File: config.mk
export PLATFORM = ihp-sg13g2
export DESIGN_NAME = bsg_trace_recorder
export DESIGN_NICKNAME = d
export VERILOG_FILES = /design/src/rtl/bsg_trace_pkg.sv /design/src/rtl/bsg_trace_recorder_gap_ctr.sv /design/src/rtl/bsg_trace_recorder.sv
export SDC_FILE = /design/constraint.sdc
export NUM_CORES = 1
export LEC_CHECK = 0
export ABC_CLOCK_PERIOD_IN_PS = 2350
export BUFFER_PORTS_ARGS = -buffer_cell sg13g2_buf_2
export CAP_MARGIN = 30
export CORE_MARGIN = 22
export CORE_UTILIZATION = 25
export CTS_CLUSTER_DIAMETER = 200
export DETAILED_ROUTE_END_ITERATION = 7
export GPL_TIMING_DRIVEN = 0
export PLACE_DENSITY_LB_ADDON = 0.3
export SYNTH_ARGS = -nofsm -noshare
export SYNTH_HDL_FRONTEND = slang
export SYNTH_SLANG_ARGS = --single-unit
File: constraint.sdc
create_clock -name clk_i -period 2.35 [get_ports clk_i]
set_input_delay 0.235 -clock clk_i [delete_from_list [all_inputs] [get_ports clk_i]]
set_output_delay 0.235 -clock clk_i [all_outputs]
set_load 0.01 [all_outputs]
File: src/rtl/bsg_trace_pkg.sv
// Trace format package, shared by the trace recorder and trace replay.
// A trace word is {op[3:0], payload}: op in the top bits, payload below.
package bsg_trace_pkg;

  localparam int trace_op_width_gp = 4;

  typedef enum logic [trace_op_width_gp-1:0] {
    TRACE_OP_RECV       = 4'd1,
    TRACE_OP_FINISH     = 4'd3,
    TRACE_OP_WAIT       = 4'd4,
    TRACE_OP_CYCLE_INIT = 4'd5
  } trace_op_e;

endpackage

File: src/rtl/bsg_trace_recorder_gap_ctr.sv
// Saturating idle-gap counter.
//   clk_i, reset_i : clock, async active-high reset
//   clr_i          : clear to zero (wins over inc_i)
//   inc_i          : count one idle cycle; holds at all-ones
//   count_o        : current gap count
module bsg_trace_recorder_gap_ctr #(
  parameter int width_p = 32
) (
  input  logic               clk_i,
  input  logic               reset_i,
  input  logic               clr_i,
  input  logic               inc_i,
  output logic [width_p-1:0] count_o
);

  always_ff @(posedge clk_i or posedge reset_i) begin
    if (reset_i)                        count_o <= '0;
    else if (clr_i)                     count_o <= '0;
    else if (inc_i && (count_o != '1))  count_o <= count_o + width_p'(1);
  end

endmodule

File: src/rtl/bsg_trace_recorder.sv
// Trace recorder: observes a valid/ready sink channel and writes a replayable
// trace into a synchronous-write memory.
//   clk_i, reset_i          : clock, async active-high reset
//   en_i, record_gaps_i     : recording enable, encode idle gaps as waits
//   v_i, data_i, ready_and_o: observed sink channel (handshake = v_i & ready_and_o)
//   finish_i                : terminate the trace
//   mem_v_o/addr_o/data_o   : trace memory write port, word = {op, payload}
//   done_o, overflow_o      : trace terminated / terminated by capacity
module bsg_trace_recorder
  import bsg_trace_pkg::*;
#(
  parameter int payload_width_p  = 32,
  parameter int mem_addr_width_p = 6
) (
  input  logic                                         clk_i,
  input  logic                                         reset_i,
  input  logic                                         en_i,
  input  logic                                         record_gaps_i,
  input  logic                                         v_i,
  input  logic [payload_width_p-1:0]                   data_i,
  output logic                                         ready_and_o,
  input  logic                                         finish_i,
  output logic                                         mem_v_o,
  output logic [mem_addr_width_p-1:0]                  mem_addr_o,
  output logic [payload_width_p+trace_op_width_gp-1:0] mem_data_o,
  output logic                                         done_o,
  output logic                                         overflow_o
);

  typedef enum logic [2:0] {
    S_IDLE, S_GAP_INIT, S_GAP_WAIT, S_DATA, S_FIN, S_DONE
  } state_e;

  // Handshakes stop 3 entries short of the end: the worst case after the last
  // accepted handshake is a 3-word gap sequence plus FINISH, which fits exactly.
  localparam logic [mem_addr_width_p-1:0] limit_lp =
    mem_addr_width_p'((1 << mem_addr_width_p) - 3);

  state_e                       state_q, state_d;
  logic [mem_addr_width_p-1:0]  addr_q, addr_d;
  logic [payload_width_p-1:0]   data_q, data_d;
  logic                         fin_q, fin_d;
  logic                         ovf_q, ovf_d;
  logic                         gap_inc, gap_clr;
  logic [payload_width_p-1:0]   gap;

  bsg_trace_recorder_gap_ctr #(.width_p(payload_width_p)) gap_ctr (
    .clk_i   (clk_i),
    .reset_i (reset_i),
    .clr_i   (gap_clr),
    .inc_i   (gap_inc),
    .count_o (gap)
  );

  always_ff @(posedge clk_i or posedge reset_i) begin
    if (reset_i) begin
      state_q <= S_IDLE;
      addr_q  <= '0;
      data_q  <= '0;
      fin_q   <= 1'b0;
      ovf_q   <= 1'b0;
    end else begin
      state_q <= state_d;
      addr_q  <= addr_d;
      data_q  <= data_d;
      fin_q   <= fin_d;
      ovf_q   <= ovf_d;
    end
  end

  always_comb begin
    state_d     = state_q;
    addr_d      = addr_q;
    data_d      = data_q;
    fin_d       = fin_q;
    ovf_d       = ovf_q;
    ready_and_o = 1'b0;
    mem_v_o     = 1'b0;
    mem_data_o  = '0;
    done_o      = 1'b0;
    gap_inc     = 1'b0;
    gap_clr     = 1'b0;

    unique case (state_q)
      S_IDLE: begin
        // State sits in IDLE while reset is held; keep the channel closed then.
        ready_and_o = ~reset_i & en_i & (addr_q < limit_lp);
        if (v_i & ready_and_o) begin
          if ((gap != '0) && record_gaps_i) begin
            // Gap counter is cleared when DATA retires so GAP_INIT still sees it.
            data_d  = data_i;
            fin_d   = finish_i;
            state_d = S_GAP_INIT;
          end else begin
            mem_v_o    = 1'b1;
            mem_data_o = {TRACE_OP_RECV, data_i};
            addr_d     = addr_q + mem_addr_width_p'(1);
            gap_clr    = 1'b1;
            if (finish_i) state_d = S_FIN;
          end
        end else begin
          gap_inc = en_i;
          if (finish_i) begin
            state_d = S_FIN;
          end else if (addr_q >= limit_lp) begin
            state_d = S_FIN;
            ovf_d   = 1'b1;
          end
        end
      end
      S_GAP_INIT: begin
        mem_v_o    = 1'b1;
        mem_data_o = {TRACE_OP_CYCLE_INIT, gap};
        addr_d     = addr_q + mem_addr_width_p'(1);
        fin_d      = fin_q | finish_i;
        state_d    = S_GAP_WAIT;
      end
      S_GAP_WAIT: begin
        mem_v_o    = 1'b1;
        mem_data_o = {TRACE_OP_WAIT, {payload_width_p{1'b0}}};
        addr_d     = addr_q + mem_addr_width_p'(1);
        fin_d      = fin_q | finish_i;
        state_d    = S_DATA;
      end
      S_DATA: begin
        mem_v_o    = 1'b1;
        mem_data_o = {TRACE_OP_RECV, data_q};
        addr_d     = addr_q + mem_addr_width_p'(1);
        gap_clr    = 1'b1;
        fin_d      = 1'b0;
        state_d    = (fin_q | finish_i) ? S_FIN : S_IDLE;
      end
      S_FIN: begin
        // Last word of the trace; address is not advanced so it never wraps.
        mem_v_o    = 1'b1;
        mem_data_o = {TRACE_OP_FINISH, {payload_width_p{1'b0}}};
        state_d    = S_DONE;
      end
      S_DONE: done_o = 1'b1;
      default: state_d = S_IDLE;
    endcase
  end

  assign mem_addr_o = addr_q;
  assign overflow_o = ovf_q;

endmodule

==> key figures, run 1 <==
Run status
  – Status: finished, violations left
  – Failing checks: fanout limit

Synthesis
  – Synthesis Warnings: 1
  – Synth Flop Type: dfrbpq_1
  – Sequential area share after synthesis: 46.8%
  – Cells after synthesis: around 470
  – Syn_area_per_cell: 16.6 um^2
  – Cell Area, Synth: 7850 um^2
  – Yosys reg bits: 75
  – Netlist cell types: 34
  – Most area-consuming cells after synthesis: dfrbpq_1, mux2_1, o21ai_1, a22oi_1, nor2_1
  – Post-synth top area cell: dfrbpq_1
  – Syn Nets: 510
  – Top-area cell type share of the netlist area: 46.8%

Placed design
  – Global placement routability congestion: 0.521
  – I/O Buffers: 82
  – DP HPWL: between 15000 and 20000 um
  – Pre-CTS setup slack: 0.153 ns

Worst hold path
  – Hold path endpoint: data_q[17]
  – HP Start: data_i[17]
  – Worst hold stages: 2
  – Type of the worst min-delay path: in -> reg

Route
  – Metal2 WL: 9900 um
  – DRC violations left: 0
  – Wire per inst: 30.6 um
  – DRT iter0 DRCs: 181
  – Routed Antenna Nets: 0
  – Vias post-DR: about 3700
  – WL Metal3: 8640 um
  – Metal4 wire len: 233 um
  – Uppermost routed layer: Metal5
  – Vias per inst: 6.04
  – Routed WL: 18800 um
  – DR pass1 iterations: 4

GRT
  – Grt total ovfl: 0
  – Largest net degree at the start of global routing: 17
  – First-pass GRT wire length: 28200 um
  – Initial antenna violation count: 0
  – Number of global-route vias before repair: 3931
  – Total track usage: around 5.3%

Setup path
  – CP top delay family: buffers and inverters
  – Critical Setup Path Class: reg -> out
  – R2R setup slack: 0.19 ns
  – CP cell instances: buf_8 -> nor4_1 -> nand4_1 -> o21ai_1 -> buf_2 -> nand2_1 -> buf_2 -> buf_2 -> buf_4 -> o21ai_1 -> buf_2
  – Startpoint Class: register
  – Worst R2R End: gap_ctr.count_o[0]
  – CP max stage delay: 0.30 ns
  – Bufs and invs on worst path: 6
  – Worst setup EP type: output port
  – Critical path data required time: 2.12 ns
  – Worst r2r path cells: 13
  – CP dominant cell by count: buf_2
  – Slowest cell on the critical path: nor4_1
  – Reg2reg start: gap_ctr.count_o[27]
  – Critical path fanouts, max: 8
  – Data arrival, critical path: between 1.5 and 2 ns

Clock network
  – Clock root cell: buf_8
  – Cts hold-fix bufs: 0
  – CTS tree: done
  – TritonCTS buffer count: 17
  – H-tree Lvls: 4
  – Worst-skew pair later-pin latency: 0.31 ns
  – CTS Sinks: 75
  – Bufs on Longest Clock Path: 2
  – Register clock-pin slew on the reported worst setup and hold paths: 0.03 ns

Timing
  – Post-route setup TNS: 0 ns
  – Final setup fails: 0
  – Slew Viols, Final: 0
  – Slew @ Worst Pin: 0.331 ns
  – Fmax: around 460 MHz
  – Final Hold Fails: 0
  – Unrepaired setup endpoints after global routing: no
  – Rel. slew slack: 86.8%
  – Tcrit/Tclk final: 92.9%
  – Layout Skew: 0.0138 ns
  – Worst hold margin: around 0.13 ns
  – Tmin final: 2.18 ns
  – Max-fanout violation count: 1
  – Final WS setup: 0.166 ns

Finish
  – Total Nets Final: 648
  – Share of cells above drive strength 1: roughly a quarter
  – N_diodes: 0
  – Area Overhead vs Synth: 23.3%

Floorplanning
  – # rows: 46
  – Die Ht: 221 um
  – Die width: 221 um
  – Core ar.: 30800 um^2
  – Initial core utilization: 25.5%
  – I/O pins: 84
  – Die area: around 49000 um^2
  – N_taps: 0

Power and ir drop
  – P_sw: 1000 uW
  – Seq pwr share: 50.0%
  – Internal power: 3590 uW
  – Pwr Density: about 470 nW/um^2
  – Gate power share: 18.1%
  – Total power: approximately 4600 uW
  – Leakage: 1.37 uW
  – Peak supply drop: roughly 8.6 mV
  – Clk network pwr share: 31.9%
  – Switching share of power: 21.8%

Flow run
  – Max-cap violation count: 0
==> cell type report <==
cell class | count | area (um^2)
Fill cell | 2052 | 21100
Sequential cell | 75 | 3670
Multi-Input combinational cell | 306 | 3400
Timing Repair Buffer | 120 | 1040
Clock buffer | 17 | 749
Buffer | 46 | 550
Inverter | 43 | 234
Clock inverter | 5 | 27.2
Tie cell | 1 | 7.26
==> layer usage <==
layer | global-route usage, % | vias to the layer above
Metal5 | 0 | -
Metal4 | 0.0365 | 2
Metal3 | 8.59 | 63
Metal2 | 12.9 | 1668
Metal1 | - | 1972
==> cell families (layout without fill, tap and decap cells) <==
family                 after synthesis  count (layout)  share of synthesized area, %
other                                1               1                        0.0924
flip-flops                          75              75                          46.8
multiplexers                        34              34                          7.86
AND/OR/NAND/NOR                    160             160                          19.3
XOR/XNOR                            31              31                          5.73
AO/OA/AOI/OAI                       81              81                          10.2
buffers and inverters               90             231                          10.0
==> power groups by stage <==
stage | registers, uW | clock network [uW] | logic (uW)
floorplan | 2290 | 0 | 509
global placement | 2310 | 0 | 775
detailed placement | 2320 | 0 | 825
CTS | 2300 | 1490 | 833
global route | 2320 | 1550 | 914
finish | 2300 | 1460 | 830
==> Yosys cell counts, drive strengths merged, types with 6 or more instances <==
cell type / instances
nand3: 18
nor3: 21
nor4: 18
nand4: 16
xor2: 16
a21oi: 6
o21ai: 40
buf: 47
nand2: 14
and3: 7
and2: 9
dfrbpq: 75
nor2: 41
a22oi: 33
xnor2: 15
mux2: 34
inv: 43
==> layout by cell type, fill, tap and decap left out, types with 16 or more instances in the layout <==
| cell type | instances |
|---|---|
| a22oi_1 | 33 |
| inv_1 | 48 |
| buf_16 | 16 |
| nor2_1 | 40 |
| dfrbpq_1 | 75 |
| o21ai_1 | 40 |
| nand4_1 | 16 |
| nand3_1 | 18 |
| buf_2 | 102 |
| mux2_1 | 34 |
| nor3_1 | 19 |
| buf_1 | 46 |
| xor2_1 | 16 |
==> sequential cells by signal, summed over array words and instances, names as in the netlist <==
| signal | cells |
|---|---|
| overflow_o | 1 |
| state_q | 3 |
| gap_ctr.count_o | 32 |
| fin_q | 1 |
| data_q | 32 |
| mem_addr_o | 6 |
==> per-stage QoR <==
stage | cells | cell area (um^2) | utilization, %
2_1_floorplan | 472 | 7850 | -
3_3_place_gp | 554 | 8600 | 27.9
6_report | 613 | 9680 | 31.4
4_1_cts | 610 | 9630 | 31.3
5_1_grt | 613 | 9680 | 31.4
3_5_place_dp | 588 | 8850 | 28.7
==> worst max-delay path by stage <==
stage / from / to / cells after the start
final: gap_ctr.count_o[27] / mem_data_o[26] / 11
after global routing: gap_ctr.count_o[17] / mem_data_o[29] / 12
after CTS: gap_ctr.count_o[17] / mem_data_o[13] / 12
after detailed placement: gap_ctr.count_o[17] / gap_ctr.count_o[0] / 14
after global placement: reset_i / data_q[19] / 2
after floorplan: reset_i / data_q[0] / 1
==> repair_timing <==
action	4_1_cts	5_1_grt
resized for setup	5	6
pin swaps	1	1
setup buffers	0	4
endpoints found under the setup margin	24	35
(Power assumes the default switching activity.)
==> inputs of run 2 (changes only) <==
- CORE_UTILIZATION: 25 -> 30
==> key figures, run 2 (same netlist as run 1, synthesis figures left out) <==
Run status
  – Status: finished, violations left
  – Failing checks: fanout limit

Floorplanning
  – Core ar.: approximately 26000 um^2
  – Die Ht: 206 um
  – # rows: 42
  – Initial core utilization: between 30% and 40%
  – N_taps: 0
  – I/O pins: 84
  – Die width: 206 um
  – Die area: approximately 42000 um^2

Timing
  – Layout Skew: 0.00408 ns
  – Fmax: around 460 MHz
  – Tmin final: 2.18 ns
  – Tcrit/Tclk final: 92.6%
  – Post-route setup TNS: 0 ns
  – Max-fanout violation count: 1
  – Unrepaired setup endpoints after global routing: no
  – Final setup fails: 0
  – Worst hold margin: 0.137 ns
  – Slew @ Worst Pin: 0.338 ns
  – Rel. slew slack: roughly 87%
  – Final Hold Fails: 0
  – Slew Viols, Final: 0

Placed design
  – Placed Area: 8850 um^2
  – I/O Buffers: a little over 80
  – DP HPWL: between 10000 and 15000 um
  – Global placement routability congestion: between 0.5 and 0.6

Clock network
  – Worst-skew pair later-pin latency: just under 0.3 ns
  – Clock root cell: buf_8
  – Cts hold-fix bufs: 0
  – Bufs on Longest Clock Path: 2
  – Register clock-pin slew on the reported worst setup and hold paths: 0.03 ns
  – H-tree Lvls: 4
  – TritonCTS buffer count: 17
  – CTS Sinks: 75
  – CTS tree: done

Finish
  – Total Nets Final: 647
  – Fill count: around 1600
  – Commonest non-fill, non-tap cell in the layout: buf_2
  – Share of cells above drive strength 1: 23.4%
  – N_diodes: 0
  – Commonest non-fill, non-tap cells in the layout: buf_2, dfrbpq_1, inv_1
  – Area Overhead vs Synth: 23.0%
  – Design Area, Final: 9660 um^2
  – Area occupied by registers: 3670 um^2
  – Final Util: 37.7%
  – Area of the multi-input gates: 3390 um^2

Route
  – Wire per inst: between 20 and 30 um
  – DRT iter0 DRCs: roughly 140
  – Routed WL: 18200 um
  – Routed Antenna Nets: 0
  – Vias per inst: 6.06
  – DR pass1 iterations: 4
  – DRC violations left: 0
  – Vias post-DR: 3711

Setup path
  – R2R setup slack: approximately 0.21 ns
  – Setup crit start: gap_ctr.count_o[27]
  – Worst setup EP type: output port
  – Reg2reg start: gap_ctr.count_o[27]
  – CP endpoint: mem_data_o[9]
  – Data arrival, critical path: 1.94 ns
  – Critical path data required time: 2.12 ns
  – Worst r2r path cells: 13
  – Worst R2R End: gap_ctr.count_o[6]
  – Startpoint Class: register
  – Critical Setup Path Class: reg -> out
  – Critical path fanouts, max: 8

Power and ir drop
  – Pwr Density: 475 nW/um^2
  – Peak supply drop: 10.8 mV
  – Leakage: between 1 and 1.5 uW

Worst hold path
  – Type of the worst min-delay path: in -> reg

GRT
  – Total track usage: 5.80%
  – First-pass GRT wire length: 27400 um
  – Grt total ovfl: 0
  – Largest net degree at the start of global routing: 17
  – Initial antenna violation count: 0
  – Number of global-route vias before repair: around 3900

Flow run
  – Max-cap violation count: 0
run 2: cell types whose count changed in the layout (fill, tap and decap cells not counted):
cell,change
buf_2,-1
nor4_1,+1
nor4_2,-1
run 2: critical path: stages, from the launching register on:
cell and delay (ns):
dfrbpq_1 0.18, buf_8 0.08, nor4_1 0.31, nand4_1 0.17
o21ai_1 0.15, buf_2 0.12, nand2_1 0.05, buf_2 0.14
buf_1 0.13, buf_4 0.12, o21ai_1 0.09, buf_2 0.11
run 2: final cells by class:
class / count / area share (%)
plain buffers: 47 / 5.75
repair buffers: 118 / 10.6
clock buffers: 17 / 7.75
inverters: 43 / 2.42
clock inverters: 5 / 0.282
multi-input cells: 306 / 35.1
flip-flops and latches: 75 / 38.0
tie cells: 1 / 0.0751
run 2: how the worst min path moves through the flow:
stage	startpoint	to	slack (ns)	cells after the start
global route	data_i[4]	data_q[4]	0.12	2
finish	data_i[4]	data_q[4]	0.14	2
CTS	data_i[4]	data_q[4]	0.12	2
floorplan	mem_addr_o[4]	mem_addr_o[4]	0.29	1
global placement	mem_addr_o[5]	mem_addr_o[5]	0.28	1
detailed placement	mem_addr_o[4]	mem_addr_o[4]	0.28	1
run 2: metrics by stage:
stage | setup slack (ns) | power (uW) | instances
after detailed placement | 0.158 | 3130 | 588
after global placement | 0.0115 | 3070 | 554
after floorplan | 0.603 | 2800 | 472
after global routing | 0.0179 | 4770 | 612
after CTS | 0.00793 | 4610 | 610
final | 0.174 | 4590 | 612
run 2: timing repair:
action	CTS	global route
setup buffers	0	2
cloned	0	0
pin swaps	1	1
resized for setup	4	5
setup endpoints to repair	22	27
run 2: power breakdown:
| group | internal, uW | switching (uW) | total, uW |
|---|---|---|---|
| combinational | 383 | 440 | 823 |
| clock | 1020 | 446 | 1470 |
| sequential | 2180 | 119 | 2300 |
| total | 3580 | 1010 | 4590 |
run 2: layer usage:
layer	GRT usage [%]	wire length (um)	vias to the layer above
Metal1	-	-	1967
Metal2	13.9	9450	1690
Metal3	9.68	8450	54
Metal4	0.0525	261	0
Metal5	0	0	-
==> inputs of run 3 (changes only) <==
- CTS_BUF_LIST: unset -> sg13g2_buf_16
==> key figures, run 3 (same netlist as run 1, synthesis figures left out) <==
Clock network
  – Clock root cell: buf_16
  – CTS tree: done
  – Bufs on Longest Clock Path: 2
  – TritonCTS buffer count: 17
  – CTS Sinks: 75
  – Worst-skew pair later-pin latency: 0.21 ns
  – H-tree Lvls: 4
  – Register clock-pin slew on the reported worst setup and hold paths: 0.02 ns
  – Cts hold-fix bufs: 0

Flow run
  – Max-cap violation count: 0

Timing
  – Slew Viols, Final: 0
  – Final WS setup: 0.149 ns
  – Final Hold Fails: 0
  – Max-fanout violation count: 1
  – Slew @ Worst Pin: roughly 0.33 ns
  – Tcrit/Tclk final: 93.6%
  – Fmax: ~450 MHz
  – Layout Skew: about 0.0047 ns
  – Tmin final: 2.20 ns
  – Final setup fails: 0
  – Rel. slew slack: 86.7%
  – Unrepaired setup endpoints after global routing: no
  – Post-route setup TNS: 0 ns

Setup path
  – Critical Setup Path Class: reg -> out
  – Critical path data required time: roughly 2.1 ns
  – Worst setup EP type: output port
  – Startpoint Class: register
  – CP max stage delay: ~0.18 ns
  – CP cell instances: buf_8 -> buf_1 -> nor4_1 -> nand4_1 -> o21ai_1 -> buf_2 -> nand2_1 -> buf_2 -> buf_1 -> buf_2 -> o21ai_1 -> buf_2
  – Critical path fanouts, max: 8
  – Bufs and invs on worst path: 7
  – Slowest cell on the critical path: dfrbpq_1
  – CP top delay family: buffers and inverters
  – Data arrival, critical path: about 2 ns
  – CP dominant cell by count: buf_2

Placed design
  – Pre-CTS setup slack: 0.158 ns
  – Post-Place Cells: between 500 and 600
  – Global placement routability congestion: 0.519
  – DP HPWL: around 15000 um
  – I/O Buffers: 82

GRT
  – Largest net degree at the start of global routing: 17
  – Number of global-route vias before repair: between 3000 and 4000
  – Initial antenna violation count: 0
  – Total track usage: 5.80%
  – Grt total ovfl: 0
  – First-pass GRT wire length: approximately 27000 um

Power and ir drop
  – P_sw: 1010 uW
  – Pwr Density: 478 nW/um^2
  – Internal power: 3610 uW
  – Gate power share: 17.8%
  – Seq pwr share: around half
  – Switching share of power: 21.8%
  – Total power: 4620 uW
  – Peak supply drop: approximately 11 mV
  – Clk network pwr share: 32.4%
  – Leakage: 1.05 uW

Run status
  – Failing checks: fanout limit
  – Status: finished, violations left

Route
  – Routed WL: about 18000 um
  – Wire per inst: between 20 and 30 um
  – DR pass1 iterations: 4
  – Vias per inst: 6.12
  – DRC violations left: 0
  – Vias post-DR: 3748
  – Routed Antenna Nets: 0
  – DRT iter0 DRCs: 144

Finish
  – Commonest non-fill, non-tap cells in the layout: buf_2, dfrbpq_1, buf_1
  – Area of the multi-input gates: 3390 um^2
  – Layout Cells excl Fill: a little over 600
  – Share of cells above drive strength 1: 22.9%
  – Commonest non-fill, non-tap cell in the layout: buf_2
  – N_diodes: 0
  – Area Overhead vs Synth: 23.0%
  – Area occupied by registers: 3670 um^2
  – Total Nets Final: 647
  – Fill count: between 1500 and 2000

Floorplanning
  – Die area: approximately 42000 um^2
  – N_taps: 0
  – Die Ht: 206 um
  – Die width: 206 um
  – # rows: 42
  – Core ar.: 25600 um^2
  – Initial core utilization: 30.7%
  – I/O pins: 84

Worst hold path
  – Type of the worst min-delay path: in -> reg
run 3: cell types whose count changed in the layout (fill, tap and decap cells not counted):
cell,previous run,this run
buf_4,10,7
buf_8,9,8
buf_1,46,49
buf_16,16,17
run 3: layout make-up:
class / instances / share of cell area [%]
inverter: 43 / 2.42
timing repair buffer: 118 / 10.5
multi-input combinational: 306 / 35.1
buffer: 47 / 5.71
clock buffer: 17 / 7.98
sequential: 75 / 38.0
tie: 1 / 0.0751
clock inverter: 5 / 0.282
run 3: worst paths after layout:
| kind | startpoint | end | cells after the start | slack [ns] |
|---|---|---|---|---|
| setup / recovery | gap_ctr.count_o[17] | mem_data_o[16] | 12 | 0.15 |
| hold / removal | data_i[4] | data_q[4] | 2 | 0.22 |
| setup reg to reg | gap_ctr.count_o[17] | gap_ctr.count_o[6] | 14 | 0.19 |
| hold reg to reg | mem_addr_o[4] | mem_addr_o[4] | 1 | 0.29 |
| max in group asynchronous | reset_i | gap_ctr.count_o[25] | 5 | 1.30 |
| min in group asynchronous | reset_i | gap_ctr.count_o[9] | 3 | 0.46 |
run 3: worst reg2reg max path: stages, from the launching register on:
cell and delay (ns):
dfrbpq_1 0.18, buf_8 0.08, buf_1 0.13, nor4_1 0.18
nand4_1 0.18, o21ai_1 0.17, buf_2 0.12, nand2_1 0.05
buf_2 0.14, nand2_1 0.11, buf_8 0.10, buf_1 0.18
buf_4 0.16, buf_1 0.19, nor2_1 0.08
run 3: metal layers:
layer | wire, um | vias up | global-route usage, %
Metal3 | 8450 | 56 | 9.65
Metal2 | 9450 | 1725 | 14.0
Metal1 | - | 1967 | -
Metal5 | 0 | - | 0
Metal4 | 266 | 0 | 0.0525
run 3: metrics by stage:
| stage | util [%] | hold WS [ns] | instance area (um^2) |
|---|---|---|---|
| 2_1_floorplan | - | 0.291 | 7850 |
| 3_3_place_gp | 33.6 | 0.279 | 8600 |
| 3_5_place_dp | 34.5 | 0.283 | 8850 |
| 4_1_cts | 37.7 | 0.199 | 9640 |
| 5_1_grt | 37.7 | 0.200 | 9660 |
| 6_report | 37.7 | 0.219 | 9660 |
run 3: what timing repair did:
action / CTS / global route
setup buffers: 0 / 2
endpoints found under the setup margin: 0 / 27
gates resized for setup: 0 / 3
run 3: power groups by stage:
stage | clock network [uW] | registers [uW] | logic (uW)
6_report | 1490 | 2300 | 823
5_1_grt | 1560 | 2320 | 904
4_1_cts | 1510 | 2300 | 828
3_5_place_dp | 0 | 2310 | 820
3_3_place_gp | 0 | 2310 | 767
2_1_floorplan | 0 | 2290 | 509
